--- src/rtl/uart_tx_if.sv ---
// Host/serializer-facing signal bundle of the UART transmit frame controller.
// master = host plus serializer side, slave = the frame controller.
interface uart_tx_if #(
  parameter int DATA_WIDTH = 8
);
  logic [DATA_WIDTH-1:0] P_DATA;
  logic                  Data_Valid;
  logic                  PAR_EN;
  logic                  PAR_TYP;
  logic                  Ser_Data;
  logic                  Ser_Done;
  logic                  Ser_Load;
  logic                  Ser_Enable;
  logic                  TX_OUT;
  logic                  BUSY;
  logic                  Ready;
  logic                  Frame_Err;

  modport master (
    output P_DATA, Data_Valid, PAR_EN, PAR_TYP, Ser_Data, Ser_Done,
    input  Ser_Load, Ser_Enable, TX_OUT, BUSY, Ready, Frame_Err
  );

  modport slave (
    input  P_DATA, Data_Valid, PAR_EN, PAR_TYP, Ser_Data, Ser_Done,
    output Ser_Load, Ser_Enable, TX_OUT, BUSY, Ready, Frame_Err
  );
endinterface

--- src/rtl/uart_tx_ctrl.sv ---
// UART transmit frame controller: accepts a byte, sequences the serializer and
// drives start / data / optional parity / stop bits, one bit per clock.
module uart_tx_ctrl #(
  parameter int DATA_WIDTH = 8
) (
  input  logic     CLK,
  input  logic     RST,
  uart_tx_if.slave bus
);

  localparam int CW = $clog2(DATA_WIDTH + 2);

  typedef enum logic [2:0] {
    IDLE   = 3'd0,
    START  = 3'd1,
    DATA   = 3'd2,
    PARITY = 3'd3,
    STOP   = 3'd4
  } state_t;

  state_t          state_q, state_d;
  logic            pen_q, pen_d;
  logic            par_q, par_d;
  logic [CW-1:0]   cnt_q, cnt_d;
  logic            ferr_q, ferr_d;
  logic            ready;
  logic            accept;

  function automatic logic calc_parity(input logic [DATA_WIDTH-1:0] d, input logic odd);
    return (^d) ^ odd;
  endfunction

  always_ff @(posedge CLK) begin
    if (RST) begin
      state_q <= IDLE;
      pen_q   <= 1'b0;
      par_q   <= 1'b0;
      cnt_q   <= '0;
      ferr_q  <= 1'b0;
    end else begin
      state_q <= state_d;
      pen_q   <= pen_d;
      par_q   <= par_d;
      cnt_q   <= cnt_d;
      ferr_q  <= ferr_d;
    end
  end

  always_comb begin
    state_d        = state_q;
    pen_d          = pen_q;
    par_d          = par_q;
    cnt_d          = '0;
    ferr_d         = 1'b0;
    bus.Ser_Load   = 1'b0;
    bus.Ser_Enable = 1'b0;
    bus.TX_OUT     = 1'b1;
    ready          = (state_q == IDLE) || (state_q == STOP);
    accept         = bus.Data_Valid && ready;

    case (state_q)
      IDLE:   bus.TX_OUT = 1'b1;
      START: begin
        bus.TX_OUT = 1'b0;
        state_d    = DATA;
      end
      DATA: begin
        bus.TX_OUT     = bus.Ser_Data;
        bus.Ser_Enable = 1'b1;
        // cnt_q holds completed DATA cycles; this one is the (DATA_WIDTH+1)th
        if (bus.Ser_Done) begin
          state_d = pen_q ? PARITY : STOP;
        end else if (cnt_q == CW'(DATA_WIDTH)) begin
          ferr_d  = 1'b1;
          state_d = STOP;
        end else begin
          cnt_d = cnt_q + CW'(1);
        end
      end
      PARITY: begin
        bus.TX_OUT = par_q;
        state_d    = STOP;
      end
      STOP: begin
        bus.TX_OUT = 1'b1;
        state_d    = IDLE;
      end
      default: state_d = IDLE;
    endcase

    // Accept only happens in IDLE or STOP, so it may override the next state
    if (accept) begin
      bus.Ser_Load = 1'b1;
      pen_d        = bus.PAR_EN;
      par_d        = calc_parity(bus.P_DATA, bus.PAR_TYP);
      state_d      = START;
    end
  end

  assign bus.Ready     = ready;
  assign bus.BUSY      = (state_q != IDLE);
  assign bus.Frame_Err = ferr_q;

endmodule

--- src/flat_wrapper.sv ---
// flat-port wrapper written by rule: the top's interface ports become plain ports
module uart_tx_ctrl_flat 
#(
  parameter int DATA_WIDTH = 8
)
  (CLK, RST, bus_P_DATA, bus_Data_Valid, bus_PAR_EN, bus_PAR_TYP, bus_Ser_Data, bus_Ser_Done, bus_Ser_Load, bus_Ser_Enable, bus_TX_OUT, bus_BUSY, bus_Ready, bus_Frame_Err);
  uart_tx_if #(.DATA_WIDTH(DATA_WIDTH)) bus_i ();
  input  logic CLK;
  input  logic RST;
  input wire logic [$bits(bus_i.P_DATA)-1:0] bus_P_DATA;
  input wire logic [$bits(bus_i.Data_Valid)-1:0] bus_Data_Valid;
  input wire logic [$bits(bus_i.PAR_EN)-1:0] bus_PAR_EN;
  input wire logic [$bits(bus_i.PAR_TYP)-1:0] bus_PAR_TYP;
  input wire logic [$bits(bus_i.Ser_Data)-1:0] bus_Ser_Data;
  input wire logic [$bits(bus_i.Ser_Done)-1:0] bus_Ser_Done;
  output wire logic [$bits(bus_i.Ser_Load)-1:0] bus_Ser_Load;
  output wire logic [$bits(bus_i.Ser_Enable)-1:0] bus_Ser_Enable;
  output wire logic [$bits(bus_i.TX_OUT)-1:0] bus_TX_OUT;
  output wire logic [$bits(bus_i.BUSY)-1:0] bus_BUSY;
  output wire logic [$bits(bus_i.Ready)-1:0] bus_Ready;
  output wire logic [$bits(bus_i.Frame_Err)-1:0] bus_Frame_Err;
  assign bus_i.P_DATA = bus_P_DATA;
  assign bus_i.Data_Valid = bus_Data_Valid;
  assign bus_i.PAR_EN = bus_PAR_EN;
  assign bus_i.PAR_TYP = bus_PAR_TYP;
  assign bus_i.Ser_Data = bus_Ser_Data;
  assign bus_i.Ser_Done = bus_Ser_Done;
  assign bus_Ser_Load = bus_i.Ser_Load;
  assign bus_Ser_Enable = bus_i.Ser_Enable;
  assign bus_TX_OUT = bus_i.TX_OUT;
  assign bus_BUSY = bus_i.BUSY;
  assign bus_Ready = bus_i.Ready;
  assign bus_Frame_Err = bus_i.Frame_Err;
  uart_tx_ctrl #(.DATA_WIDTH(DATA_WIDTH)) u_core (.CLK(CLK), .RST(RST), .bus(bus_i));
endmodule
--- config.mk ---
export PLATFORM = asap7
export DESIGN_NAME = uart_tx_ctrl_flat
export DESIGN_NICKNAME = d
export VERILOG_FILES = /design/src/rtl/uart_tx_if.sv /design/src/rtl/uart_tx_ctrl.sv /design/src/flat_wrapper.sv
export SDC_FILE = /design/constraint.sdc
export NUM_CORES = 1
export LEC_CHECK = 0
export BUFFER_PORTS_ARGS = -buffer_cell BUFx2_ASAP7_75t_R
export CORE_UTILIZATION = 43
export CORNER = WC
export DETAILED_ROUTE_END_ITERATION = 10
export GPL_TIMING_DRIVEN = 0
export HOLD_SLACK_MARGIN = 15.0
export PLACE_DENSITY = 0.69
export REMOVE_ABC_BUFFERS = 1
export SLEW_MARGIN = 20
export SYNTH_ARGS = -nofsm -noshare
export SYNTH_HDL_FRONTEND = slang
export SYNTH_SLANG_ARGS = --single-unit
--- constraint.sdc ---
# times in ps, capacitances in fF
create_clock -name CLK -period 347 [get_ports CLK]
set_input_delay 52.05 -clock CLK [delete_from_list [all_inputs] [get_ports CLK]]
set_output_delay 52.05 -clock CLK [all_outputs]
set_load 1 [all_outputs]
--- asap7_excerpts/config.mk ---
# Excerpt of asap7/config.mk
# A value set with ?= is a default, which the design's own settings replace.
export DONT_USE_CELLS          = *x1p*_ASAP7* *xp*_ASAP7*
export DONT_USE_CELLS          += SDF* ICG*
export PLACE_DENSITY ?= 0.60
export MIN_ROUTING_LAYER       ?= M2
export MIN_CLK_ROUTING_LAYER   ?= M4
export MAX_ROUTING_LAYER       ?= M7
--- asap7_excerpts/tech.lef ---
# Excerpt of asap7/lef/asap7_tech_1x_201209.lef
LAYER M2
  TYPE ROUTING ;
  DIRECTION HORIZONTAL ;
  WIDTH 0.018 ;
  PITCH 0.045 0.036 ;
END M2
LAYER M3
  TYPE ROUTING ;
  DIRECTION VERTICAL ;
  PITCH 0.036 ;
  WIDTH 0.018 ;
END M3
LAYER M4
  TYPE ROUTING ;
  DIRECTION HORIZONTAL ;
  PITCH 0.048 ;
  WIDTH 0.024 ;
END M4
LAYER M5
  TYPE ROUTING ;
  DIRECTION VERTICAL ;
  PITCH 0.048 ;
  WIDTH 0.024 ;
END M5
LAYER M6
  TYPE ROUTING ;
  DIRECTION HORIZONTAL ;
  PITCH 0.064 ;
  WIDTH 0.032 ;
END M6
LAYER M7
  TYPE ROUTING ;
  DIRECTION VERTICAL ;
  PITCH 0.064 ;
  WIDTH 0.032 ;
  TYPE ROUTING ;
  DIRECTION VERTICAL ;
END M7
# Excerpt of asap7/lef/asap7sc7p5t_28_R_1x_220121a.lef
SITE asap7sc7p5t
  CLASS CORE ;
  SIZE 0.054 BY 0.270 ;
END asap7sc7p5t
--- asap7_excerpts/setRC.tcl ---
# Excerpt of asap7/setRC.tcl
# kohm/um and fF/um, for estimates until the routed wires are extracted.
set_layer_rc -layer M2 -resistance 4.62311E-02 -capacitance 1.84542E-01
set_layer_rc -layer M3 -resistance 3.63251E-02 -capacitance 1.53955E-01
set_layer_rc -layer M4 -resistance 2.03083E-02 -capacitance 1.89434E-01
set_layer_rc -layer M5 -resistance 1.93005E-02 -capacitance 1.71593E-01
set_layer_rc -layer M6 -resistance 1.18619E-02 -capacitance 1.76146E-01
set_layer_rc -layer M7 -resistance 1.25311E-02 -capacitance 1.47030E-01
set_wire_rc -signal -resistance 3.23151E-02 -capacitance 1.73323E-01
set_wire_rc -clock -resistance 5.13971E-02 -capacitance 1.44549E-01
--- asap7_excerpts/cells.lib ---
/* An excerpt, not the whole library; the values are those that the flow read. Cells: for some kinds
   of gate, the type with the most instances after synthesis (run 1). Some cells of the worst setup
   path after synthesis (run 1) are included. Some of that path's arcs have their delay table, with
   only the index points near the path's slews and loads. Units and nominal conditions, the same in
   each file, are given once. Everything else is left out. */
/* asap7/lib/NLDM/asap7sc7p5t_AO_RVT_SS_nldm_211120.lib.gz */
library (asap7sc7p5t_AO_RVT_SS_nldm_211120) {
  delay_model : table_lookup;
  capacitive_load_unit (1,ff);
  leakage_power_unit : "1pW";
  time_unit : "1ps";
  voltage_unit : "1V";
  nom_temperature : 100;
  nom_voltage : 0.63;
  operating_conditions (PVT_0P63V_100C) {
    process : 1;
    temperature : 100;
    voltage : 0.63;
  }
  cell (AO21x1_ASAP7_75t_R) {
    area : 0.08748;
    leakage_power () {
      value : 1595.57;
    }
    pin (Y) {
      direction : output;
      function : "(A1 * A2) + (B)";
    }
    pin (A1) {
      direction : input;
      capacitance : 0.514506;
    }
    pin (A2) {
      direction : input;
      capacitance : 0.528252;
    }
    pin (B) {
      direction : input;
      capacitance : 0.529141;
    }
  }
}
/* asap7/lib/NLDM/asap7sc7p5t_INVBUF_RVT_SS_nldm_220122.lib.gz */
library (asap7sc7p5t_INVBUF_RVT_SS_nldm_211120) {
  lu_table_template (delay_template_7x7_x1) {
    variable_1 : input_net_transition;
    variable_2 : total_output_net_capacitance;
  }
  cell (INVx1_ASAP7_75t_R) {
    area : 0.04374;
    leakage_power () {
      value : 707.158;
    }
    pin (Y) {
      direction : output;
      function : "!A";
      timing () {
        related_pin : "A";
        timing_sense : negative_unate;
        timing_type : combinational;
        cell_fall (delay_template_7x7_x1) {
          index_1 ("80, 160");
          index_2 ("0.72, 1.44, 2.88");
          values ( \
            "24.2246, 32.2549, 44.0278", \
            "32.7812, 43.8698, 60.0924" \
          );
        }
      }
    }
    pin (A) {
      direction : input;
      capacitance : 0.578766;
    }
  }
}
/* asap7/lib/NLDM/asap7sc7p5t_SEQ_RVT_SS_nldm_220123.lib */
library (asap7sc7p5t_SEQ_RVT_SS_nldm_220123) {
  lu_table_template (delay_template_7x7) {
    variable_1 : input_net_transition;
    variable_2 : total_output_net_capacitance;
  }
  cell (DFFHQNx1_ASAP7_75t_R) {
    area : 0.2916;
    leakage_power () {
      value : 3148.24;
    }
    pin (QN) {
      direction : output;
      function : "IQN";
      timing () {
        related_pin : "CLK";
        timing_sense : non_unate;
        timing_type : rising_edge;
        cell_rise (delay_template_7x7) {
          index_1 ("5, 10, 20");
          index_2 ("1.44, 2.88, 5.76");
          values ( \
            "76.5347, 89.0468, 110.158", \
            "78.3365, 90.8545, 111.962", \
            "82.0118, 94.5251, 115.641" \
          );
        }
      }
    }
    pin (CLK) {
      direction : input;
      capacitance : 0.446638;
    }
    pin (D) {
      direction : input;
      capacitance : 0.524726;
    }
    ff (IQN,IQNN) {
      clocked_on : "CLK";
      next_state : "!D";
    }
  }
}
/* asap7/lib/NLDM/asap7sc7p5t_SIMPLE_RVT_SS_nldm_211120.lib.gz */
library (asap7sc7p5t_SIMPLE_RVT_SS_nldm_211120) {
  lu_table_template (delay_template_7x7_x1) {
    variable_1 : input_net_transition;
    variable_2 : total_output_net_capacitance;
  }
  cell (AND3x1_ASAP7_75t_R) {
    area : 0.08748;
    leakage_power () {
      value : 1507.8;
    }
    pin (Y) {
      direction : output;
      function : "(A * B * C)";
    }
    pin (A) {
      direction : input;
      capacitance : 0.548668;
    }
    pin (B) {
      direction : input;
      capacitance : 0.511133;
    }
    pin (C) {
      direction : input;
      capacitance : 0.510343;
    }
  }
  cell (AND4x1_ASAP7_75t_R) {
    area : 0.10206;
    pin (Y) {
      direction : output;
      function : "(A * B * C * D)";
      timing () {
        related_pin : "D";
        timing_sense : positive_unate;
        timing_type : combinational;
        cell_fall (delay_template_7x7_x1) {
          index_1 ("20, 40");
          index_2 ("0.72, 1.44, 2.88");
          values ( \
            "28.7944, 32.9311, 40.3888", \
            "35.5116, 39.6802, 47.1452" \
          );
        }
      }
    }
    pin (A) {
      direction : input;
      capacitance : 0.553061;
    }
    pin (B) {
      direction : input;
      capacitance : 0.510941;
    }
    pin (C) {
      direction : input;
      capacitance : 0.507309;
    }
    pin (D) {
      direction : input;
      capacitance : 0.526481;
    }
  }
  cell (OR5x1_ASAP7_75t_R) {
    area : 0.11664;
    pin (Y) {
      direction : output;
      function : "(A) + (B) + (C) + (D) + (E)";
      timing () {
        related_pin : "D";
        timing_sense : positive_unate;
        timing_type : combinational;
        cell_fall (delay_template_7x7_x1) {
          index_1 ("5, 10, 20");
          index_2 ("0.72, 1.44");
          values ( \
            "69.546, 76.6316", \
            "70.6704, 77.7571", \
            "72.6214, 79.7066" \
          );
        }
      }
    }
    pin (A) {
      direction : input;
      capacitance : 0.483058;
    }
    pin (B) {
      direction : input;
      capacitance : 0.434739;
    }
    pin (C) {
      direction : input;
      capacitance : 0.433194;
    }
    pin (D) {
      direction : input;
      capacitance : 0.434474;
    }
    pin (E) {
      direction : input;
      capacitance : 0.47167;
    }
  }
}
# After elaboration in Yosys (flattened, before gate mapping)
# Cells that the tools add are included.
# classes
bitwise	3
eq_ne	8
mux	9
reduce_logical	10
n_addsub	1
# op_table
op	count
$pmux W3 S4	1
$mux W3	3
$reduce_xor A8 Y1	1
$eq A3 B2 Y1 const B	2
$add A4 B1 Y4 const B	1
$eq A4 B4 Y1 const B	1
$mux W1	4
$ne A4 B2 Y1 const B	1
$reduce_and A2 Y1	2
$reduce_or A4 Y1	1
$eq A3 B1 Y1 const B	1
$eq A3 B3 Y1 const B	1
$logic_not A3 Y1	1
$ne A3 B2 Y1 const B	1
$pmux W1 S3	1
$reduce_bool A3 Y1	1
$reduce_or A3 Y1	1
$ne A2 B1 Y1 const B	1
$not A1 Y1	2
$reduce_or A2 Y1	1
$logic_and A1 B1 Y1	1
$logic_or A1 B1 Y1	1
$xor A1 B1 Y1	1
# totals
word_cells	37
reg_bits	10
output_inout_bits	6
inputBits	15

# Longest topological paths before layout
# Gate-level depths: netlist (run 1).
# logic_depth
ltp_word	5
mapped_depth	6
depth_no_buf	5

# Worst setup path after synthesis (run 1)
# No wires, ideal clock.
# synth_timing
path_kind	flip-flop to flip-flop
start	register u_core.cnt_q[0]
end	register u_core.state_q[2]
path_slack_ps	18.3
t_arrival_ps	300.3
path_stages_with_launch	6
required_time_ps	318.6
setup_ps	28.4
synth_period_minus_slack_ps	328.7
n_path_buf	0
path_cell_list	DFFHQNx1 -> INVx1 -> OR3x1 -> AND4x1 -> OR5x1 -> INVx2
# synth_via
elab_chain_len	3
# synth_rtl
element	line_no	text
start: declaration	uart_tx_ctrl.sv:24	logic [CW-1:0] cnt_q, cnt_d;
start signal: assignment	uart_tx_ctrl.sv:44	cnt_q <= cnt_d;
$eq A4 B4 Y1	uart_tx_ctrl.sv:73	end else if (cnt_q == CW'(DATA_WIDTH)) begin
$ne A3 B2 Y1 (no line)	--	
$reduce_and A2 Y1 (no line)	--	
end signal: assignment	uart_tx_ctrl.sv:41	state_q <= state_d;
end: declaration	uart_tx_ctrl.sv:21	state_t state_q, state_d;
# Every way passes these cells.
# A chain may end at the register's enable or synchronous reset.

# Final worst setup path (run 1)
# layout_timing
start	register u_core.state_q[0]
end	output bus_TX_OUT
# layout_via
elab_chain_len	2
elab_cells_between_ends	4
classes_between	eq/ne: 3; mux: 1
# layout_rtl
element	line_no	text
$eq A3 B2 Y1 or $eq A3 B1 Y1 (tied branches)	uart_tx_ctrl.sv:61	case (state_q)
$pmux W1 S3 *	uart_tx_ctrl.sv:61	
end: declaration	flat_wrapper.sv:18	output wire logic [$bits(bus_i.TX_OUT)-1:0] bus_TX_OUT;
# Every way passes the cells marked *; elsewhere a longest branch is shown, timed or not.

# The excerpt's cells in the synthesized netlist (run 1)
# synth_cells_by_type
lib_cell	count	area_um2
DFFHQNx1	10	2.916
INVx1	9	0.394
AND3x1	5	0.437
AO21x1	5	0.437
AND4x1	2	0.204
OR5x1	1	0.117
other types (17)	37	4.330
all cells	69	8.835

# Slew, load and delay along the worst setup path after synthesis (run 1)
# No wires, ideal clock.
# synth_launch
path_kind	flip-flop to flip-flop
launch_clk_at_ps	0.0
# synth_path_arcs
lib_cell	arc	edge_in_out	in_slew_ps	load_cap_fF	cell_delay_ps	t_out_ps
DFFHQNx1	CLK->QN	rise->rise	0.0	4.88	101.9	101.9
INVx1	A->Y	rise->fall	85.4	1.04	28.5	130.3
OR3x1	B->Y	fall->fall	30.4	1.02	50.2	180.5
AND4x1	D->Y	fall->fall	22.6	0.96	31.1	211.6
OR5x1	D->Y	fall->fall	16.2	1.11	75.7	287.3
INVx2	A->Y	fall->rise	30.5	0.52	13.1	300.3
# synth_capture
t_arrival_ps	300.3
required_time_ps	318.6
path_slack_ps	18.3

==> out/results.tsv, run 1 <==
stage	metric	value	unit
outcome	outcome	finished, violations left	
outcome	failing checks	negative setup slack	
place	post-detail-place hpwl	118	um
sta	Max Slew Vio Count	0	
grt	vias in the first global route	606	
sta	Max-slew headroom	78.3	%
critical_path	CP Class	flop to output pin	
clock_network	Worst-Skew Late Latency	58	ps
power	clock group share of total power	31.1	%
critical_path	CP cell instances	INVx2, OR3x1, AO21x1, BUFx3	
critical_path	CP peak stage delay	104	ps
die	Die Ht	6.53	um
sta	fin crit share	101	%
yosys	post-synthesis cell area	8.84	um^2
critical_path	crit-path max FO	5	
layout	Area growth syn-to-layout	31.4	%
layout	commonest non-fill, non-tap cell in the layout	BUFx2	
die	die width	6.53	um
place	RD Place Congestion	0.465	
critical_path	flop2flop setup slack	14	ps
die	Ports	21	
layout	Layout Nets	110	
place	Setup WS pre-CTS	-2.48	ps
drt	DRC viols	0	
power	sequential fraction of design power	44.2	%
critical_path	element type at the critical path end	output pin	
clock_network	CTS Sinks	10	
yosys	Syn Area/Cell	0.128	um^2
power	pwr dens	5680	nW/um^2
flow_run	Max-cap violations	0	
critical_path	Critical Path Start Type	flop	
critical_path	Reg-to-Reg End	u_core.bus.Frame_Err	
min_path	Hold Crit Depth	3	
sta	min cycle time layout	349	ps
layout	ANT cells	0	
sta	minimum hold slack	30.5	ps
sta	Worst Tran Pin Value	69.4	ps
die	Cell Rows	16	
clock_network	H-Tree Depth	1	
sta	Setup Skew	3.78	ps
drt	Post-DRT Antenna Nets	0	
power	Leak	137	nW
power	peak supply drop	2.37	mV
power	Internal	0.0000489	W
clock_network	clk slew on worst S/H paths	32	ps
sta	RSZ-0062 raised after global routing	true	
grt	All-Layer GR Usage	4.65	%
clock_network	Num CTS Buffers	3	
clock_network	Clock Path Buffers	2	
sta	Hold Fails Final Rpt	0	
drt	drt first pass iters	2	
power	Final Power	0.0000660	W
yosys	Warnings, synthesis	1	
layout	most frequent cells in the layout	25 x BUFx2, 10 x DFFHQNx1, 9 x INVx1	
sta	Worst Slack Setup Final	-2.25	ps
min_path	hold endpoint	u_core.state_q[2]	
grt	largest net degree at the start of global routing	8	
yosys	sequential area share after synthesis	33.0	%
yosys	synth unique cells	23	
grt	first-pass GRT wire length	246	um
drt	WL/cell	1.16	um
drt	final WL	146	um
power	switching part of the total	25.6	%
sta	final setup fails	2	
clock_network	Root Buffer	BUFx2	
critical_path	required time worst endpoint	295	ps
grt	grt total ovfl	0	
die	die area	42.7	um^2
yosys	register bit total from synthesis	10	
drt	Vias	642	
yosys	Syn Inst Count	69	
critical_path	R2R cell count	5	
place	I/O Buffers	20	
die	core area	19.4	um^2
min_path	Hold Startpoint	RST	
drt	vias per cell	5.10	
critical_path	FF-to-FF Start	u_core.state_q[1]	
clock_network	TritonCTS clock tree	built	
critical_path	crit path max-delay cell type	DFFHQNx1	
power	Psw	0.0000169	W
min_path	worst hold-check path type	input port to flop	
sta	fmax	2860	MHz
die	Starting Density	45.6	%
drt	1st-iter DRT viols	22	
power	Comb pwr share	24.7	%
layout	share of layout cells above drive strength 1	50.0	%
critical_path	WP data arrival	297	ps
## cell usage after synthesis, drive strengths merged
library cell  number  area (um^2)
AO21               5        0.437
OR5                1        0.117
OAI21              3        0.350
XOR2               3        0.481
AND4               2        0.204
AO32               1        0.117
OR4                1        0.102
AND2               4        0.350
DFFHQN            10         2.92
BUF                4        0.423
NAND2              4        0.350
XNOR2              6         1.01
AND3               6        0.539
AND5               1        0.292
INV               12        0.569
OR3                4        0.350
OA211              2        0.233
## cell type report
type                    instances  area [um^2]
flip-flops and latches         10         2.92
well taps                      32        0.933
inverters                      12        0.569
repair buffers                 25         1.87
fillers                       114         7.76
multi-input cells              43         4.99
clock buffers                   4        0.335
## registers in the layout, summed over array words and instances (netlist names)
signal and cells:
u_core.pen_q 1, u_core.bus.Frame_Err 1, u_core.cnt_q 4, u_core.par_q 1, u_core.state_q 3
## worst max-delay path by stage
stage	from	end	slack, ps
6_report	u_core.state_q[0]	bus_TX_OUT	-2
5_1_grt	u_core.state_q[0]	bus_TX_OUT	-15
4_1_cts	u_core.state_q[0]	bus_TX_OUT	-5
3_5_place_dp	u_core.cnt_q[1]	u_core.state_q[2]	-2
3_3_place_gp	u_core.cnt_q[1]	u_core.state_q[2]	2
2_1_floorplan	u_core.cnt_q[1]	u_core.state_q[2]	14
## logic make-up after synthesis
| logic type | count (synthesis) | share of synthesized area [%] |
|---|---|---|
| compound gates | 11 | 12.9 |
| xor+xnor | 9 | 16.8 |
| buf+inv | 16 | 11.2 |
| flops | 10 | 33.0 |
| simple gates | 23 | 26.1 |
## metrics by stage
stage | utilization, % | setup TNS [ps] | instances | instance area, um^2
5_1_grt | 59.9 | -29.1 | 126 | 11.6
4_1_cts | 58.7 | -5.28 | 123 | 11.4
2_1_floorplan | - | 0 | 65 | 8.41
3_3_place_gp | 55.8 | 0 | 117 | 10.8
3_5_place_dp | 55.8 | -2.48 | 117 | 10.8
6_report | 59.9 | -2.38 | 126 | 11.6
## power by group through the flow
| stage | Clock, W | Combinational (W) | Sequential, W |
|---|---|---|---|
| floorplan | 0 | 0.0000113 | 0.0000302 |
| global placement | 0 | 0.0000154 | 0.0000303 |
| detailed placement | 0 | 0.0000156 | 0.0000303 |
| CTS | 0.0000209 | 0.0000162 | 0.0000292 |
| global route | 0.0000220 | 0.0000170 | 0.0000292 |
| finish | 0.0000205 | 0.0000163 | 0.0000291 |
## critical path, delay by kind of cell (launching register included)
family	cells	cell delay, ps
AOI/OAI and AO/OA	1	31
DFF	1	104
buffers and inverters	2	56
and+or+nand+nor	1	47
## metal layers
metal | vias to the layer above | wire length [um] | GRT usage [%]
M6 | 0 | 0 | 0
M3 | 37 | 66 | 8.43
M7 | - | 0 | 0
M5 | 0 | 8 | 3.18
M4 | 8 | 18 | 2.30
M2 | 325 | 53 | 9.14
M1 | 272 | - | -
## repair_timing
action / CTS / global route
endpoints found under the setup margin: 3 / 4
setup buffers: 2 / 3
gates resized for setup: 2 / 1
hold buffers: 0 / 0
pin swaps: 1 / 1
Note: power is estimated with default switching activity, not from simulation.
==> run 2, diff against run 1 <==
ABC_AREA = 1   (was not set)
==> run 2 against run 1 <==
Compared with the run above:
- critical path type unchanged
- sequential share of layout area is 0.85 points lower
- highest routed layer unchanged
- utilization is 3.6 points lower
- largest power group unchanged
- die area is 5.1% higher
- sequential cell count stayed put
- the run now ends clean
==> out/results.tsv, run 2 <==
stage	metric	value	unit	change
outcome	outcome	finished, final reports clean		
yosys	async set-reset flop share out of synthesis	0	%	unchanged
power	switching part of the total	28.3	%	+2.7 points
die	Ports	21		unchanged
power	pwr dens	5360	nW/um^2	-5.7%
layout	commonest non-fill, non-tap cell in the layout	BUFx2		
drt	vias per cell	4.82		-5.4%
power	sequential fraction of design power	45.9	%	+1.7 points
grt	vias in the first global route	664		+9.6%
layout	# fillers	140		+23%
sta	fin crit share	95.8	%	-4.8 points
place	I/O Buffers	20		unchanged
clock_network	Clock Path Buffers	2		unchanged
drt	1st-iter DRT viols	7		-68%
die	die width	6.70	um	+2.5%
critical_path	CP Class	flop to output pin		
layout	ANT cells	0		unchanged
sta	fmax	3010	MHz	+5.0%
place	Placed Area	11.6	um^2	+7.0%
layout	Core Util, Final	56.4	%	-3.6 points
layout	non-filler cells, final	132		+4.8%
clock_network	Root Buffer	BUFx2		
sta	Max Slew Vio Count	0		unchanged
clock_network	TritonCTS clock tree	built		
die	die area	44.9	um^2	+5.1%
sta	Max-slew headroom	77.3	%	-1.0 points
clock_network	cts hold-fix bufs	0		unchanged
yosys	post-synthesis cell area	9.49	um^2	+7.4%
flow_run	Max-cap violations	0		unchanged
yosys	synth unique cells	25		+8.7%
clock_network	Num CTS Buffers	3		unchanged
place	RD Place Congestion	0.458		-1.5%
die	core area	21.3	um^2	+10%
critical_path	WP data arrival	280	ps	-17 ps
power	Internal	0.0000460	W	-5.9%
layout	Biggest register	u_core.cnt_q		
critical_path	Critical Path Start Type	flop		
drt	Vias	636		-0.93%
yosys	Warnings, synthesis	1		unchanged
sta	Hold Fails Final Rpt	0		unchanged
grt	All-Layer GR Usage	4.23	%	-0.42 points
sta	Setup Skew	3.45	ps	-0.335 ps
yosys	synth top area cells	DFFHQNx1 31%, XOR2x2 8.4%, AND3x1 6.5%		
layout	max FFs per register	4		unchanged
layout	post-route cell area	12.0	um^2	+3.5%
yosys	sequential area share after synthesis	30.7	%	-2.3 points
drt	final WL	134	um	-8.2%
power	Comb pwr share	30.9	%	+6.2 points
place	post-detail-place hpwl	120	um	+2.0%
layout	Layout Nets	115		+4.5%
clock_network	H-Tree Depth	1		unchanged
clock_network	Post-CTS Resized	0		-2
yosys	top cell type's share of synthesized area	30.7	%	-2.3 points
power	peak supply drop	2.04	mV	-14%
layout	Area growth syn-to-layout	26.6	%	
yosys	largest area contributor in the netlist	DFFHQNx1		
sta	min cycle time layout	333	ps	-16.7 ps
layout	share of layout cells above drive strength 1	46.9	%	-3.1 points
clock_network	clk slew on worst S/H paths	26	ps	-5 ps
critical_path	crit-path max FO	5		unchanged
min_path	worst hold-check path type	input port to flop		
drt	Post-DRT Antenna Nets	0		unchanged
sta	final setup fails	0		-2
die	Starting Density	44.5	%	-1.1 points
yosys	ys flop type	DFFHQNx1		
critical_path	element type at the critical path end	output pin		
drt	WL/cell	1.02	um	-12%
yosys	register bit total from synthesis	10		unchanged
critical_path	required time worst endpoint	295	ps	about the same
power	Leak	134	nW	-2.0%
yosys	most instantiated cells after synthesis	11 x INVx1, 10 x DFFHQNx1, 7 x AND3x1		
grt	largest net degree at the start of global routing	7		-1
layout	sequential cell area	2.92	um^2	unchanged
clock_network	Worst-Skew Late Latency	56	ps	-2 ps
die	Cell Rows	17		+1
sta	RSZ-0062 raised after global routing	false		
yosys	most frequent cell after synthesis	INVx1		
layout	Largest regs	u_core.cnt_q x4, u_core.state_q x3		
clock_network	CTS Sinks	10		unchanged
yosys	Syn Inst Count	74		+7.2%
layout	multi-input logic area	5.55	um^2	+11%
place	placed instance count	126		+7.7%
layout	most frequent cells in the layout	25 x BUFx2, 11 x INVx1, 10 x DFFHQNx1		
sta	Setup TNS	0	ps	+2.38 ps
sta	Worst Tran Pin Value	72.7	ps	+3.30 ps
power	Psw	0.0000182	W	+8.0%
die	Die Ht	6.70	um	+2.5%
grt	first-pass GRT wire length	231	um	-6.1%
yosys	Syn Area/Cell	0.128	um^2	+0.18%
drt	drt first pass iters	2		unchanged
power	clock group share of total power	23.2	%	-7.9 points
grt	grt total ovfl	0		unchanged
drt	DRC viols	0		unchanged
==> run 2: cell types whose count changed after synthesis, sizes merged, moves of 3 or more <==
cell   previous run  this run
OA21              0         4
AND3              6         9
XNOR2             6         1
AOI21             0         3
NOR2              0         4
==> run 2: critical path, stage by stage, from the launching register on <==
cell and delay [ps]:
DFFHQNx1 101, INVx1 34, OAI21x1 22, AO21x1 37, BUFx2 30
==> run 2: cells by family (layout without fill, tap and decap cells) <==
logic type / Yosys count / after routing / synth area share [%]
DFF: 10 / 10 / 30.7
and+or+nand+nor: 30 / 30 / 33.9
AOI/OAI and AO/OA: 13 / 13 / 14.4
xor gates and xnor gates: 6 / 6 / 10.1
buffers and inverters: 15 / 39 / 10.8
==> run 2: repair_timing <==
action | CTS | global route
pin swaps | 0 | 1
endpoints found under the setup margin | 1 | 1
setup buffers | 1 | 2
==> run 2: layout make-up <==
class / instances / area share, %
clock buffer: 3 / 1.82
sequential: 10 / 24.3
tap: 34 / 8.25
timing repair buffer: 23 / 14.1
multi-input combinational: 49 / 46.2
inverter: 13 / 5.34
==> run 2: worst paths after layout <==
check	to	startpoint	slack [ps]	depth (start not counted)
worst min register to register	u_core.par_q	u_core.par_q	102	2
worst max-delay path	bus_TX_OUT	u_core.state_q[0]	14	4
worst max register to register	u_core.state_q[2]	u_core.state_q[0]	43	6
worst min-delay path	u_core.pen_q	bus_PAR_EN	31	2
==> run 2: metal layers <==
metal	vias up	share of wire [%]	global-route usage, %	routed length (um)
M5	0	6.0	3.18	8
M3	25	45	8.27	60
M7	-	0	0	0
M1	286	-	-	-
M2	317	34	6.68	45
M4	8	14	2.92	19
M6	0	0	0	0
==> run 2: through the flow <==
stage          hold WS, ps  setup slack (ps)   power, W
6_report              31.0              14.5  0.0000644
5_1_grt               26.9              1.00  0.0000669
4_1_cts               29.8              8.33  0.0000644
3_5_place_dp          95.1              45.7  0.0000498
3_3_place_gp          94.8              49.2  0.0000496
2_1_floorplan         65.3              61.0  0.0000444
==> run 2: power by group through the flow <==
stage	Sequential [W]	Clock (W)	Combinational [W]
finish	0.0000295	0.0000150	0.0000199
global route	0.0000296	0.0000163	0.0000210
CTS	0.0000296	0.0000153	0.0000196
detailed placement	0.0000306	0	0.0000192
global placement	0.0000305	0	0.0000190
floorplan	0.0000304	0	0.0000140
==> run 3, diff against run 2 <==
CORE_MARGIN = 3   (was not set)
CTS_BUF_LIST = BUFx8_ASAP7_75t_R   (was not set)
==> run 3 against run 2 <==
Compared with the run above:
- sequential cell count is the same
- power up 40%
- worst setup slack got worse by 4.1 ps
- fmax is 1.2% lower
- clock power grew to 2.7 times the previous value
- largest cell class unchanged
- highest routed layer unchanged
==> out/results.tsv, run 3 (synthesis gave the netlist of run 2 again) <==
stage	metric	value	unit	change
clock_network	Post-CTS Resized	0		unchanged
layout	Layout Nets	116		+0.87%
critical_path	crit-path max FO	6		+1
layout	post-route cell area	12.5	um^2	+4.1%
critical_path	Reg-to-Reg End	u_core.state_q[2]		
drt	final WL	181	um	+35%
grt	grt total ovfl	0		unchanged
clock_network	Root Buffer	BUFx8		
clock_network	CTS Sinks	10		unchanged
layout	Largest regs	u_core.cnt_q x4, u_core.state_q x3		
critical_path	flop2flop setup slack	27	ps	-16 ps
flow_run	Max-cap violations	0		unchanged
sta	final setup fails	0		unchanged
sta	Max Slew Vio Count	0		unchanged
sta	Hold Fails Final Rpt	0		unchanged
drt	vias per cell	4.91		+1.9%
grt	first-pass GRT wire length	278	um	+20%
layout	ANT cells	0		unchanged
place	RD Place Congestion	0.435		-5.0%
clock_network	Num CTS Buffers	3		unchanged
sta	fmax	2970	MHz	-1.2%
die	Cell Rows	16		-1
critical_path	WP data arrival	285	ps	+4 ps
min_path	worst hold-check path type	input port to flop		
power	peak supply drop	5.38	mV	+160%
clock_network	TritonCTS clock tree	built		
drt	drt first pass iters	2		unchanged
sta	min cycle time layout	337	ps	+4.10 ps
place	I/O Buffers	20		unchanged
critical_path	FF-to-FF Start	u_core.state_q[0]		
grt	M4 Track Usage GR	2.00	%	-0.92 points
drt	WL/cell	1.37	um	+35%
die	Starting Density	47.3	%	+2.8 points
drt	DRC viols	0		unchanged
layout	max FFs per register	4		unchanged
die	core area	20.1	um^2	-5.9%
die	Ports	21		unchanged
layout	commonest non-fill, non-tap cell in the layout	BUFx2		
layout	# fillers	131		-6.4%
layout	share of layout cells above drive strength 1	48.0	%	+1.1 points
power	pwr dens	7210	nW/um^2	+35%
clock_network	H-Tree Depth	1		unchanged
drt	1st-iter DRT viols	4		-3
outcome	outcome	finished, final reports clean		
critical_path	R2R cell count	6		unchanged
sta	Setup Skew	1.50	ps	-1.95 ps
sta	RSZ-0062 raised after global routing	false		
critical_path	Worst Setup EP	bus_Ser_Enable		
critical_path	element type at the critical path end	output pin		
clock_network	Clock Path Buffers	2		unchanged
sta	Max-slew headroom	76.2	%	-1.0 points
clock_network	clk slew on worst S/H paths	16	ps	-10 ps
place	Placed Area	11.5	um^2	-0.50%
grt	Most Crowded Layer GR	M2		
grt	largest net degree at the start of global routing	7		unchanged
die	Die Ht	10.7	um	+60%
critical_path	Critical Path Start Type	flop		
layout	most frequent cells in the layout	23 x BUFx2, 11 x INVx1, 10 x DFFHQNx1		
grt	All-Layer GR Usage	2.03	%	-2.2 points
drt	M3 wire length	59	um	-1.7%
drt	routed length on M2	70	um	+56%
sta	fin crit share	97.0	%	+1.2 points
critical_path	CP Launch Point	u_core.state_q[0]		
drt	Post-DRT Antenna Nets	0		unchanged
power	Leak	146	nW	+8.8%
grt	M2 GRT Util	3.58	%	-3.1 points
critical_path	CP Class	flop to output pin		
grt	grt M3 use	2.68	%	-5.6 points
layout	Biggest register	u_core.cnt_q		
clock_network	Worst-Skew Late Latency	60	ps	+3 ps
layout	Area growth syn-to-layout	31.8	%	
sta	Worst Tran Pin Value	76.1	ps	+3.35 ps
die	die width	10.7	um	+60%
drt	Vias	648		+1.9%
place	post-detail-place hpwl	165	um	+37%
die	die area	114	um^2	+160%
critical_path	required time worst endpoint	295	ps	about the same
sta	Setup TNS	0	ps	unchanged
clock_network	cts hold-fix bufs	0		unchanged
drt	DR WL M4	31	um	+63%
grt	vias in the first global route	653		-1.7%
-- run 3: changes by cell type in the layout (fill, tap and decap cells not counted), sizes merged --
| cell | delta |
|---|---|
| BUF | +2 |
-- run 3: layout make-up --
type,instances,area [um^2],share of cell area [%]
clock buffer,4,0.700,5.59
inverter,13,0.642,5.13
multi-input combinational,49,5.55,44.4
sequential,10,2.92,23.3
tap,32,0.933,7.46
timing repair buffer,24,1.76,14.1
-- run 3: timing repair --
item / in CTS / in global routing
endpoints found under the hold margin: 0 / 0
setup endpoints to repair: 1 / 1
pin swaps: 0 / 1
setup buffers: 1 / 3
-- run 3: worst min path at each step --
stage / from / endpoint / slack (ps) / cells past startpoint
3_5_place_dp: bus_PAR_EN / u_core.pen_q / 95 / 2
3_3_place_gp: bus_PAR_EN / u_core.pen_q / 95 / 2
6_report: bus_PAR_EN / u_core.pen_q / 31 / 2
5_1_grt: bus_PAR_EN / u_core.pen_q / 30 / 2
4_1_cts: bus_PAR_EN / u_core.pen_q / 30 / 2
2_1_floorplan: RST / u_core.par_q / 65 / 2
-- run 3: stage by stage --
step                      util [%]  cells  hold WS (ps)  setup slack [ps]  power [W]
after floorplan                  -     72          65.3              61.0  0.0000444
after global placement        57.3    124          95.0              49.0  0.0000498
after detailed placement      57.3    124          95.4              46.9  0.0000501
after CTS                     61.2    129          30.3             0.638  0.0000901
after global routing          62.4    132          30.1            0.0751  0.0000931
final                         62.4    132          31.1              10.4  0.0000902
-- run 3: worst max-delay path, stage by stage, from the launching register on --
cell	delay, ps
DFFHQNx1	102
BUFx3	43
AND3x4	47
BUFx2	33
-- run 3: metal layers --
layer / vias up / part of all wire [%]
M1: 289 / -
M2: 324 / 39
M3: 27 / 33
M4: 8 / 17
M5: 0 / 11
M6: 0 / 0
M7: - / 0
-- run 3: where the power goes --
group,leakage (nW),internal (W),switching (W),total (W)
logic,107,0.0000108,0.00000938,0.0000203
clock network,13.2,0.0000304,0.00000976,0.0000402
registers,26.1,0.0000287,0.00000109,0.0000298
